**src/rtl/snake_dir_queue.sv**
```systemverilog
// Per-player direction controller: synchronise and debounce the buttons, filter turn
// requests against the last requested direction, queue them, commit one per game_tick.
module snake_dir_queue #(
  parameter int          N_PLAYERS = 1,
  parameter int          DEPTH     = 2,
  parameter int          DB_CYCLES = 1000000,
  parameter logic [1:0]  INIT_DIR  = 2'b00
) (
  input  logic                   clk_100MHz,
  input  logic                   reset_n,
  input  logic [N_PLAYERS-1:0]   btn_up,
  input  logic [N_PLAYERS-1:0]   btn_down,
  input  logic [N_PLAYERS-1:0]   btn_left,
  input  logic [N_PLAYERS-1:0]   btn_right,
  input  logic                   game_tick,
  input  logic                   flush,
  output logic [2*N_PLAYERS-1:0] dir,
  output logic [N_PLAYERS-1:0]   turned,
  output logic [N_PLAYERS-1:0]   q_empty,
  output logic [N_PLAYERS-1:0]   drop
);

  localparam int             PW       = (DEPTH > 1) ? $clog2(DEPTH) : 1;
  localparam int             CW       = (DB_CYCLES > 1) ? $clog2(DB_CYCLES) : 1;
  localparam logic [CW-1:0]  DB_LAST  = CW'(DB_CYCLES - 1);
  localparam logic [CW-1:0]  CNT_ONE  = CW'(1);
  localparam logic [PW-1:0]  PTR_ONE  = PW'(1);
  localparam logic [PW:0]    CNT_FULL = (PW+1)'(DEPTH);
  localparam logic [PW:0]    CNT_INC  = (PW+1)'(1);

  for (genvar p = 0; p < N_PLAYERS; p++) begin : g_player
    // button index: 0 up, 1 down, 2 left, 3 right
    logic [3:0]    raw;
    logic [3:0]    sync1_q, sync2_q, deb_q, deb_prev_q;
    logic [CW-1:0] cnt_q [4];
    logic [3:0]    press;

    logic          req_vld;
    logic [1:0]    req_dir;

    logic [1:0]    mem_q [DEPTH];
    logic [PW-1:0] wr_ptr_q, rd_ptr_q, tail_ptr;
    logic [PW:0]   count_q, count_d;
    logic [1:0]    dir_q;
    logic          turned_q, drop_q;
    logic [1:0]    tail, head, ref_dir;
    logic          accept, pop, push, full, drop_d;

    assign raw   = {btn_right[p], btn_left[p], btn_down[p], btn_up[p]};
    assign press = deb_q & ~deb_prev_q;

    always_ff @(posedge clk_100MHz or negedge reset_n) begin
      if (!reset_n) begin
        sync1_q    <= '0;
        sync2_q    <= '0;
        deb_q      <= '0;
        deb_prev_q <= '0;
        for (int b = 0; b < 4; b++) cnt_q[b] <= '0;
      end else begin
        sync1_q    <= raw;
        sync2_q    <= sync1_q;
        deb_prev_q <= deb_q;
        // the level must differ for DB_CYCLES consecutive samples before it is taken
        for (int b = 0; b < 4; b++) begin
          if (sync2_q[b] == deb_q[b]) begin
            cnt_q[b] <= '0;
          end else if (cnt_q[b] == DB_LAST) begin
            deb_q[b] <= sync2_q[b];
            cnt_q[b] <= '0;
          end else begin
            cnt_q[b] <= cnt_q[b] + CNT_ONE;
          end
        end
      end
    end

    always_comb begin
      req_vld = 1'b1;
      req_dir = 2'b00;
      if (press[0])      req_dir = 2'b01;
      else if (press[1]) req_dir = 2'b11;
      else if (press[2]) req_dir = 2'b10;
      else if (press[3]) req_dir = 2'b00;
      else               req_vld = 1'b0;
    end

    assign tail_ptr = wr_ptr_q - PTR_ONE;
    assign tail     = mem_q[tail_ptr];
    assign head     = mem_q[rd_ptr_q];
    assign ref_dir  = (count_q != '0) ? tail : dir_q;
    assign accept   = req_vld && (req_dir != ref_dir) && (req_dir != (ref_dir ^ 2'b10));
    assign pop      = game_tick && (count_q != '0);
    assign full     = (count_q == CNT_FULL);
    // a pop in the same cycle frees the slot a full queue needs
    assign push     = accept && (!full || pop);
    assign drop_d   = accept && full && !pop;

    always_comb begin
      count_d = count_q;
      if (push && !pop)      count_d = count_q + CNT_INC;
      else if (pop && !push) count_d = count_q - CNT_INC;
    end

    always_ff @(posedge clk_100MHz or negedge reset_n) begin
      if (!reset_n) begin
        for (int d = 0; d < DEPTH; d++) mem_q[d] <= '0;
        wr_ptr_q <= '0;
        rd_ptr_q <= '0;
        count_q  <= '0;
        dir_q    <= INIT_DIR;
        turned_q <= 1'b0;
        drop_q   <= 1'b0;
      end else if (flush) begin
        wr_ptr_q <= '0;
        rd_ptr_q <= '0;
        count_q  <= '0;
        dir_q    <= INIT_DIR;
        turned_q <= (dir_q != INIT_DIR);
        drop_q   <= 1'b0;
      end else begin
        if (push) begin
          mem_q[wr_ptr_q] <= req_dir;
          wr_ptr_q        <= wr_ptr_q + PTR_ONE;
        end
        if (pop) begin
          rd_ptr_q <= rd_ptr_q + PTR_ONE;
          dir_q    <= head;
          turned_q <= (head != dir_q);
        end else begin
          turned_q <= 1'b0;
        end
        count_q <= count_d;
        drop_q  <= drop_d;
      end
    end

    assign dir[2*p +: 2] = dir_q;
    assign turned[p]     = turned_q;
    assign drop[p]       = drop_q;
    assign q_empty[p]    = (count_q == '0);
  end

endmodule
```
**config.mk**
```make
export PLATFORM = ihp-sg13g2
export DESIGN_NAME = snake_dir_queue
export DESIGN_NICKNAME = d
export VERILOG_FILES = /design/src/rtl/snake_dir_queue.sv
export SDC_FILE = /design/constraint.sdc
export NUM_CORES = 1
export LEC_CHECK = 0
export BUFFER_PORTS_ARGS = -buffer_cell sg13g2_buf_4
export CAP_MARGIN = 20
export CORE_AREA = 20 20 166 169
export DETAILED_ROUTE_END_ITERATION = 10
export DIE_AREA = 0 0 186 189
export PLACE_DENSITY_LB_ADDON = 0.1
export SLEW_MARGIN = 20
export SYNTH_ARGS = -nofsm -noshare
export SYNTH_HDL_FRONTEND = slang
export SYNTH_SLANG_ARGS = --single-unit
```
**constraint.sdc**
```tcl
create_clock -name clk_100MHz -period 2.29 [get_ports clk_100MHz]
set_input_delay 0.1145 -clock clk_100MHz [delete_from_list [all_inputs] [get_ports clk_100MHz]]
set_output_delay 0.1145 -clock clk_100MHz [all_outputs]
set_load 0.005 [all_outputs]
```
==> results.ini, run 1 <==
[placed_design]
place_ws_ps = 841
dp_hpwl_um = 8610
io_buffer_count = 12
gp_congestion = 0.459

[sta]
fmax_mhz = 690
worst_clock_skew_ps = 4.70
fanout_violations = 1
min_period_ps = 1450
slew_violations = 0
final.setup.worst_slack_ps = 842
tightestPinTransition_ps = 348
final-setup-viol-count = 0
min_period_over_period = 0.632
slew_headroom = 0.861
rsz0062_at_grt = false
hold_viol = 0
finalSetupTns_ps = 0

[cts]
clock-root-buffer = buf_8
cts_sinks = 108
path_clk_slew_ps = 30
cts.path.max_buffers = 2
numCtsBuffers = 17
htree_num_levels = 4
cts_setup_buffers = 0
tritoncts = done
clk_latency_ps = 290

[die]
die_h_um = 189
coreArea_mm2 = 0.0209
ios = 13
initial_core_util = 0.448
fp.dieW_um = 186
rows = 38
n_tap_cell = 0
dieArea_mm2 = 0.0352

[drt]
ant_nets = 0
routed-via-count = 3370
drc = 0
wire_per_inst_um = 21.7
wl_um = 11900
drtPass1Iterations = 4
drt-initial-drc-count = 123
vias_per_cell = 6.15

[setup_path]
cp.required_ps = 2460
endpoint_kind = register
cp-start-kind = register
cp_data_arrival_time_ps = 1620
crit_type = reg -> reg
cp_max_fo = 7
worst-r2r-setup-slack_ps = 840

[status]
outcome = complete, but fails checks
failed_checks = max-fanout violations

[grt]
grt_max_degree = 17
globalRouteOverflowTotal = 0
grt_use_total = 0.0485
first_global_vias = 3523
antenna_found_initial = 0
grt_pass1_wl_um = 20400

[flow_run]
drv_cap = 0

[logic_synthesis]
synth_area_mm2 = 0.00936
syn-num-nets = 518
syn_area_per_cell_um2 = 18.4
yosysSeqAreaShare = 0.565
synth.distinct_cells = 29
ys_dominant_reg_cell = dfrbpq_1
syn_inst = 510
yosysWarnings = 1
synth_seq_cells = 108

[hold_path]
min_path_type = in -> async

[cells_and_area]
syn2layout_area_growth_pct = 10.3
final_nets = 554
antenna_cells = 0
fin_util = 0.494
layout-drive-gt1-share = 0.0675

[pwr]
p_per_area_mw_per_mm2 = 410
peakVddDrop_mv = 6.39
p_leak_nw = 715

## through the flow
step	hold slack [ps]	cells	total power, mW	instance area, um2
5_1_grt	5.73	548	4.35	10300
4_1_cts	9.42	548	4.27	10300
3_5_place_dp	187	523	2.68	9490
6_report	28.3	548	4.23	10300
2_1_floorplan	147	510	2.64	9360
3_3_place_gp	184	523	2.68	9490
## where the power goes
group          switching [mW]  total [mW]  internal [mW]
Combinational          0.0482      0.0756         0.0273
Clock                   0.518        1.57           1.05
Sequential             0.0135        2.59           2.57
## cell usage after synthesis (all sizes together) (2+ instances only)
cell      n  area, um2
and2      4       36.3
a21oi     8       72.6
or2       3       27.2
and3      6       76.2
a21o      3       38.1
nand3    30        272
nand2    34        247
xnor2    38        552
nor4     14        185
mux2     10        181
o21ai    15        136
nor2b    10       90.7
or3       2       25.4
nor2     93        689
buf      22        214
nand2b    7       63.5
nor3     11        107
dfrbpq  108       5290
and4      7        102
xor2     41        595
inv      22        120
nand4    21        229
## cells by family (layout without fill, tap and decap cells)
family / Yosys count / after routing / share of synthesized area
buffers and inverters: 44 / 82 / 0.0357
multiplexers: 10 / 10 / 0.0194
flip-flops: 108 / 108 / 0.565
XOR/XNOR: 79 / 79 / 0.122
AND/OR/NAND/NOR: 242 / 242 / 0.230
AO/OA/AOI/OAI: 27 / 27 / 0.0279
## path summary, 6_finish.rpt
check	endpoint	startpoint	depth (start not counted)
max	g_player[0].cnt_q[38]	g_player[0].cnt_q[20]	5
min	g_player[0].cnt_q[30]	reset_n	1
max reg2reg	g_player[0].cnt_q[38]	g_player[0].cnt_q[20]	5
min reg2reg	g_player[0].sync2_q[0]	g_player[0].sync1_q[0]	0
max in group asynchronous	g_player[0].cnt_q[10]	reset_n	4
min in group clk_100MHz	drop	game_tick	4
## flip-flops by register name (all words and copies together), names as in the netlist
register             count
g_player.wr_ptr_q        1
g_player.sync1_q         4
turned                   1
g_player.count_q         2
g_player.cnt_q          80
g_player.mem_q           4
g_player.deb_q           4
drop                     1
g_player.rd_ptr_q        1
dir                      2
g_player.deb_prev_q      4
g_player.sync2_q         4
## cell usage in the layout (no fill, tap or decap)
cell type / n
buf_1: 23
buf_16: 16
buf_8: 1
nor4_1: 11
or3_1: 2
and3_1: 6
nor3_2: 1
a21o_1: 3
xor2_1: 41
nand4_1: 21
o21ai_1: 15
nor2b_1: 10
mux2_1: 10
nand3_1: 30
xnor2_1: 38
nor2_1: 89
dfrbpq_1: 108
inv_1: 26
or2_1: 3
nor4_2: 3
a221oi_1: 1
nor2_2: 4
and2_1: 4
nor3_1: 10
dlygate4sd3_1: 4
a21oi_1: 8
and4_1: 7
nand2_1: 34
buf_4: 12
nand2b_1: 7
## area by class of cell
cell class,count,area [um2]
Fill cell,1178,10600
Inverter,22,120
Multi-Input combinational cell,358,3740
Clock inverter,4,21.8
Sequential cell,108,5290
Timing Repair Buffer,39,406
Clock buffer,17,749
## per-layer routing
| metal | wire length, um | track usage | vias to the layer above |
|---|---|---|---|
| Metal3 | 5320 | 0.0804 | 12 |
| Metal2 | 6530 | 0.117 | 1506 |
| Metal1 | - | - | 1852 |
| Metal4 | 23 | 0 | 0 |
| Metal5 | 0 | 0 | - |
## repair_timing
action                                 4_1_cts  5_1_grt
hold buffers                                 4        0
gates resized for setup                      0        0
endpoints found under the hold margin        4        0
## worst max-delay path, cell delays in order (launching register included)
cell and delay, ps:
dfrbpq_1 220, nand4_1 320, nor4_2 390, nand4_1 210, xor2_1 140, nor2_2 50
No activity file was read; power rests on OpenSTA's default activity.
==> inputs of run 2 (changes only) <==
Clock period 2.29 ns to 1.2 ns, I/O delays scaled along.
==> run 2 against run 1 <==
Effect of this change: highest routed layer unchanged; the run still ends with max-fanout violations unresolved; register-to-register slack worse by 770 ps; count of clock-buffer cells in the layout unchanged; design area up 4.7%; non-clock buffer count up 58; die area unchanged; worst setup slack worse by 770 ps.
==> results.ini, run 2 (synthesized netlist as in run 1, its figures left out) <==
[sta]
slew_headroom = 0.886  ; +0.0247
whs_ps = 67.0  ; +38.7 ps
final-setup-viol-count = 0  ; unchanged
fmax_mhz = 886  ; +28%
tightestPinTransition_ps = 286  ; -62.0 ps
fanout_violations = 1  ; unchanged
rsz0062_at_grt = true
min_period_over_period = 0.940  ; +0.308
finalSetupTns_ps = 0  ; unchanged
min_period_ps = 1130  ; -320 ps
worst_clock_skew_ps = 9.08  ; +4.38 ps
hold_viol = 0  ; unchanged
slew_violations = 0  ; unchanged

[setup_path]
cp-start-kind = register
cp.required_ps = 1370  ; -1090 ps
cp_data_arrival_time_ps = 1300  ; -320 ps
slowest_stage = nor4_2
crit_type = reg -> reg
cp_max_fo = 3  ; -4
endpoint_kind = register
crit_chain = buf_1 > nand3_1 > nor4_2 > buf_1 > nand3_1 > xor2_1 > nor2_1
critPathMaxStageDelay_ps = 190  ; -200 ps

[pwr]
p_per_area_mw_per_mm2 = 749  ; +83%
peakVddDrop_mv = 12.9  ; +100%
p_leak_nw = 688  ; -3.8%

[grt]
globalRouteOverflowTotal = 0  ; unchanged
first_global_vias = 3824  ; +8.5%
grt_max_degree = 17  ; unchanged
grt_pass1_wl_um = 21700  ; +6.1%
grt_use_total = 0.0517  ; +0.00321
antenna_found_initial = 0  ; unchanged

[die]
ios = 13  ; unchanged
fp.dieW_um = 186  ; unchanged
coreArea_mm2 = 0.0209  ; unchanged
n_tap_cell = 0  ; unchanged
rows = 38  ; unchanged
initial_core_util = 0.448  ; unchanged
die_h_um = 189  ; unchanged
dieArea_mm2 = 0.0352  ; unchanged

[drt]
vias_per_cell = 5.83  ; -5.2%
routed-via-count = 3532  ; +4.8%
wl_metal4_um = 139  ; +500%
ant_nets = 0  ; unchanged
drt-initial-drc-count = 131  ; +6.5%
wire_per_inst_um = 20.6  ; -5.0%
wl_um = 12500  ; +5.0%
drtPass1Iterations = 5  ; +1
wl_metal2_um = 6890  ; +5.4%
drc = 0  ; unchanged
wl_metal3_um = 5440  ; +2.4%

[placed_design]
io_buffer_count = 12  ; unchanged
dp_hpwl_um = 9230  ; +7.1%
gp_congestion = 0.456  ; -0.72%
place_area_mm2 = 0.00986  ; +3.9%

[status]
outcome = complete, but fails checks
failed_checks = max-fanout violations

[cells_and_area]
final_cell_mix = 107 x dfrbpq_1, 89 x nor2_1, 72 x buf_1
regArea_mm2 = 0.00529  ; about the same
largest_register_ffs = 80  ; unchanged
largest-register = g_player.cnt_q
fillers = 1157  ; -1.8%
final_nets = 612  ; +10%
antenna_cells = 0  ; unchanged
layout-drive-gt1-share = 0.0941  ; +0.0265
fin_area_mm2 = 0.0108  ; +4.7%
multi_input_area_mm2 = 0.00378  ; +1.2%
syn2layout_area_growth_pct = 15.5
final_common_cell = dfrbpq_1

[cts]
cts_sinks = 108  ; unchanged
clock-root-buffer = buf_8
tritoncts = done
clk_latency_ps = 300  ; about the same
numCtsBuffers = 17  ; unchanged
cts.path.max_buffers = 2  ; unchanged
htree_num_levels = 4  ; unchanged
path_clk_slew_ps = 30  ; about the same

[hold_path]
min_path_type = in -> reg

[flow_run]
drv_cap = 0  ; unchanged

==> run 2: layout make-up <==
| type | count | share of cell area |
|---|---|---|
| Inverter | 22 | 0.0111 |
| Sequential cell | 108 | 0.489 |
| Multi-Input combinational cell | 358 | 0.350 |
| Timing Repair Buffer | 97 | 0.0785 |
| Clock buffer | 17 | 0.0693 |
| Clock inverter | 4 | 0.00201 |
==> run 2: worst paths after layout <==
kind / cells after the start / from / endpoint / slack (ps)
setup / recovery: 7 / g_player[0].cnt_q[72] / g_player[0].cnt_q[77] / 70
hold / removal: 4 / game_tick / drop / 70
setup reg to reg: 7 / g_player[0].cnt_q[72] / g_player[0].cnt_q[77] / 70
hold reg to reg: 0 / g_player[0].sync1_q[1] / g_player[0].sync2_q[1] / 190
max in group asynchronous: 3 / reset_n / g_player[0].cnt_q[76] / 770
min in group asynchronous: 2 / reset_n / g_player[0].cnt_q[22] / 90
==> run 2: routing by layer <==
layer   track usage  part of all wire
Metal2        0.125              0.55
Metal3       0.0857              0.44
Metal4            0             0.011
Metal5            0                 0
==> run 2: worst max-delay path, delay by kind of cell, from the launching register on <==
| family | cells | cell delay [ps] |
|---|---|---|
| DFF | 1 | 180 |
| and+or+nand+nor | 4 | 490 |
| buffers and inverters | 2 | 230 |
| xor gates and xnor gates | 1 | 110 |
==> run 2: report_power, final <==
part           internal (mW)  switching, mW
logic                 0.0674          0.109
registers               4.91         0.0138
clock network           2.00          0.999
total                   6.98           1.12
==> run 2: stage by stage <==
step | instances | setup WS [ps] | power [mW] | utilization
finish | 606 | 71.9 | 8.10 | 0.518
global route | 606 | -2.55 | 8.32 | 0.518
CTS | 596 | 10.9 | 8.17 | 0.512
detailed placement | 571 | 4.06 | 5.14 | 0.472
global placement | 571 | 30.4 | 5.14 | 0.472
floorplan | 510 | 72.8 | 5.04 | -
==> run 2: timing repair <==
item                                    in CTS  in global routing
resized for setup                            1                 11
endpoints found under the setup margin       1                 43
setup buffers                                0                 10
pin swaps                                    0                 12
hold endpoints to repair                     4                  0
hold buffers                                 4                  0
==> inputs of run 3 (changes only) <==
Settings changed: ABC_AREA set to 1, CORE_AREA 20 20 166 169 to 20 20 162 165, DIE_AREA 0 0 186 189 to 0 0 182 185.
==> run 3 against run 2 <==
Effect of this change: the flow finishes with violations (max-fanout violations, negative setup slack); design area rose by 7.4%; via count rose by 13%; register-to-register slack got worse by 420 ps; non-clock buffer count rose by 91; first-iteration DRC count fell by 3.1%; global-route usage rose by 0.34 points; maximum frequency fell by 27%; routed wire length rose by 8.1%; count of clock-buffer cells in the layout rose by 11; critical endpoint is now g_player[0].cnt_q[19]; highest routed layer unchanged.
==> results.ini, run 3 <==
[die]
dieArea_mm2 = 0.0337  ; -4.2%
initial_core_util = 0.446  ; -0.00261
fp.dieW_um = 182  ; -2.2%
coreArea_mm2 = 0.0198  ; -5.2%
n_tap_cell = 0  ; unchanged
rows = 37  ; -2.6%
ios = 13  ; unchanged
die_h_um = 185  ; -2.1%

[setup_path]
endpoint_kind = register
cp-start-kind = register
worst-r2r-setup-slack_ps = -350  ; -420 ps
reg2reg_from = g_player[0].cnt_q[0]
crit_type = reg -> reg
cp.required_ps = 1380  ; about the same
cp_max_fo = 4  ; +1
r2r_cells = 11  ; +4
r2r_end = g_player[0].cnt_q[19]
cp_data_arrival_time_ps = 1730  ; +430 ps

[cts]
clock-root-buffer = buf_8
clk_latency_ps = 300  ; about the same
tritoncts = done
htree_num_levels = 4  ; unchanged
cts.path.max_buffers = 2  ; unchanged
path_clk_slew_ps = 30  ; about the same
numCtsBuffers = 17  ; unchanged
cts_sinks = 108  ; unchanged

[sta]
rsz0062_at_grt = true
min_period_over_period = 1.29  ; +0.353
fanout_violations = 1  ; unchanged
slew_headroom = 0.908  ; +0.0216
final.setup.worst_slack_ps = -352  ; -424 ps
worst_clock_skew_ps = 3.83  ; -5.25 ps
hold_viol = 0  ; unchanged
tightestPinTransition_ps = 232  ; -54.3 ps
slew_violations = 0  ; unchanged
final-setup-viol-count = 39  ; +39
min_period_ps = 1550  ; +424 ps
fmax_mhz = 644  ; -27%

[grt]
antenna_found_initial = 0  ; unchanged
grt_pass1_wl_um = 22400  ; +3.3%
grt_max_degree = 17  ; unchanged
first_global_vias = 4126  ; +7.9%
globalRouteOverflowTotal = 0  ; unchanged
grt_use_total = 0.0551  ; +0.00342

[pwr]
p_clk_frac = 0.371  ; about the same
p_per_area_mw_per_mm2 = 732  ; -2.3%
peakVddDrop_mv = 10.6  ; -18%
finalPower_mw = 8.50  ; +4.9%
p_int_mw = 7.23  ; +3.6%
power_frac_comb = 0.041  ; +0.019
power.switching_mw = 1.27  ; +13%
switching_share = 0.149  ; +0.0106
seqPwrFrac = 0.588  ; -0.020
p_leak_nw = 583  ; -15%

[logic_synthesis]
syn_area_per_cell_um2 = 17.0  ; -7.4%
yosys-top-cells-count = 108 x dfrbpq_1, 92 x nor2_1, 78 x inv_1, 65 x nor3_1, 46 x nand2_1
netlist_top_cells_area = dfrbpq_1 60%, nor2_1 7.6%, nor3_1 6.7%
syn-num-nets = 527  ; +1.7%
synth.distinct_cells = 25  ; -14%
yosysWarnings = 1  ; unchanged
synth_area_mm2 = 0.00883  ; -5.8%
yosysSeqAreaShare = 0.600  ; +0.0345
syn_inst = 519  ; +1.8%
synth_seq_cells = 108  ; unchanged
yosysMostFrequentCell = dfrbpq_1
yosys.area.top_type = dfrbpq_1
ys_dominant_reg_cell = dfrbpq_1
synth_top_area_share = 0.600  ; +0.0345

[status]
outcome = complete, but fails checks
failed_checks = max-fanout violations, negative setup slack

[hold_path]
hp-start = g_player[0].sync1_q[2]
min_path_cells = 0  ; -4
min_path_type = reg -> reg
whs_endpoint = g_player[0].sync2_q[2]

[drt]
routed-via-count = 3990  ; +13%
wl_um = 13500  ; +8.1%
ant_nets = 0  ; unchanged
drt-initial-drc-count = 127  ; -3.1%
vias_per_cell = 5.44  ; -6.7%
drtPass1Iterations = 4  ; -1
wire_per_inst_um = 18.4  ; -11%
drc = 0  ; unchanged

[cells_and_area]
largest-register = g_player.cnt_q
fillers = 1057  ; -8.6%
final_cell_mix = 143 x buf_1, 98 x dfrbpq_1, 78 x nor2_1
fin_area_mm2 = 0.0116  ; +7.4%
final_nets = 729  ; +19%
antenna_cells = 0  ; unchanged
syn2layout_area_growth_pct = 31.6
fin_util = 0.587  ; +0.0688
largest_register_ffs = 80  ; unchanged
layout-drive-gt1-share = 0.260  ; +0.166
final_common_cell = buf_1

[placed_design]
dp_hpwl_um = 9480  ; +2.7%
place_ws_ps = -334  ; -338 ps
place_area_mm2 = 0.00995  ; +0.92%
gp_congestion = 0.465  ; +2.1%
io_buffer_count = 12  ; unchanged

[flow_run]
drv_cap = 0  ; unchanged

## run 3: cell count changes in the layout (fill, tap and decap cells not counted), sizes merged, moves of 6 or more
cell and delta:
xor2 -37, nand3 -15, nand4 -13, nor4 -6
buf +99, xnor2 -36, nand2 +20, inv +56
nor3 +72, and3 -6
## run 3: power by group through the flow
| stage | clock network, mW | registers, mW | logic, mW |
|---|---|---|---|
| global route | 3.35 | 5.00 | 0.393 |
| global placement | 0 | 5.04 | 0.321 |
| finish | 3.15 | 5.00 | 0.352 |
| CTS | 3.21 | 5.00 | 0.350 |
| detailed placement | 0 | 5.04 | 0.329 |
| floorplan | 0 | 5.04 | 0.139 |
## run 3: cells by family after synthesis
logic type	after synthesis	share of synthesized area
buf+inv	83	0.0522
mux	8	0.0164
simple gates	288	0.294
xor+xnor	6	0.00987
flops	108	0.600
compound gates	26	0.0275
## run 3: through the flow
stage                     TNS (ps)  hold slack [ps]  cells
final                        -6480              202    734
after global routing        -11800              200    734
after CTS                    -7050              202    728
after detailed placement     -5880              152    657
after global placement       -4570              152    657
after floorplan              -5900             92.2    519
## run 3: how the worst max path moves through the flow
stage	start	to	slack, ps	depth (start not counted)
after floorplan	g_player[0].cnt_q[21]	g_player[0].cnt_q[39]	-340	11
after global placement	g_player[0].cnt_q[21]	g_player[0].cnt_q[37]	-280	12
after detailed placement	g_player[0].cnt_q[21]	g_player[0].cnt_q[37]	-330	12
after CTS	g_player[0].cnt_q[21]	g_player[0].cnt_q[39]	-320	12
after global routing	g_player[0].cnt_q[21]	g_player[0].cnt_q[39]	-470	12
final	g_player[0].cnt_q[0]	g_player[0].cnt_q[19]	-350	11
## run 3: routing by layer
| layer | wire length (um) | global-route usage | vias to the layer above |
|---|---|---|---|
| Metal3 | 5830 | 0.0887 | 38 |
| Metal5 | 0 | 0 | - |
| Metal1 | - | - | 2210 |
| Metal4 | 173 | 0 | 0 |
| Metal2 | 7470 | 0.138 | 1742 |
## run 3: layout make-up
| type | instances | area, um2 | share of cell area |
|---|---|---|---|
| clock buffer | 28 | 829 | 0.0714 |
| clock inverter | 4 | 21.8 | 0.00187 |
| multi-input combinational | 328 | 3360 | 0.290 |
| timing repair buffer | 188 | 1620 | 0.140 |
| inverter | 78 | 470 | 0.0405 |
| sequential | 108 | 5310 | 0.457 |
## run 3: timing repair
item / in CTS / in global routing
hold buffers: 7 / 0
pin swaps: 16 / 23
endpoints found under the setup margin: 34 / 60
setup buffers: 51 / 34
endpoints found under the hold margin: 9 / 0
resized for setup: 45 / 77
## run 3: worst max-delay path, cell delays in order, from the launching register on
cell and delay (ps):
dfrbpq_2 190, nand2_2 60, nor3_2 110, nand4_1 170
nor3_2 110, nand3_1 130, nor3_2 120, nand3_1 180
nor3_2 170, nand2_2 90, nand2b_2 40, nor2b_2 90
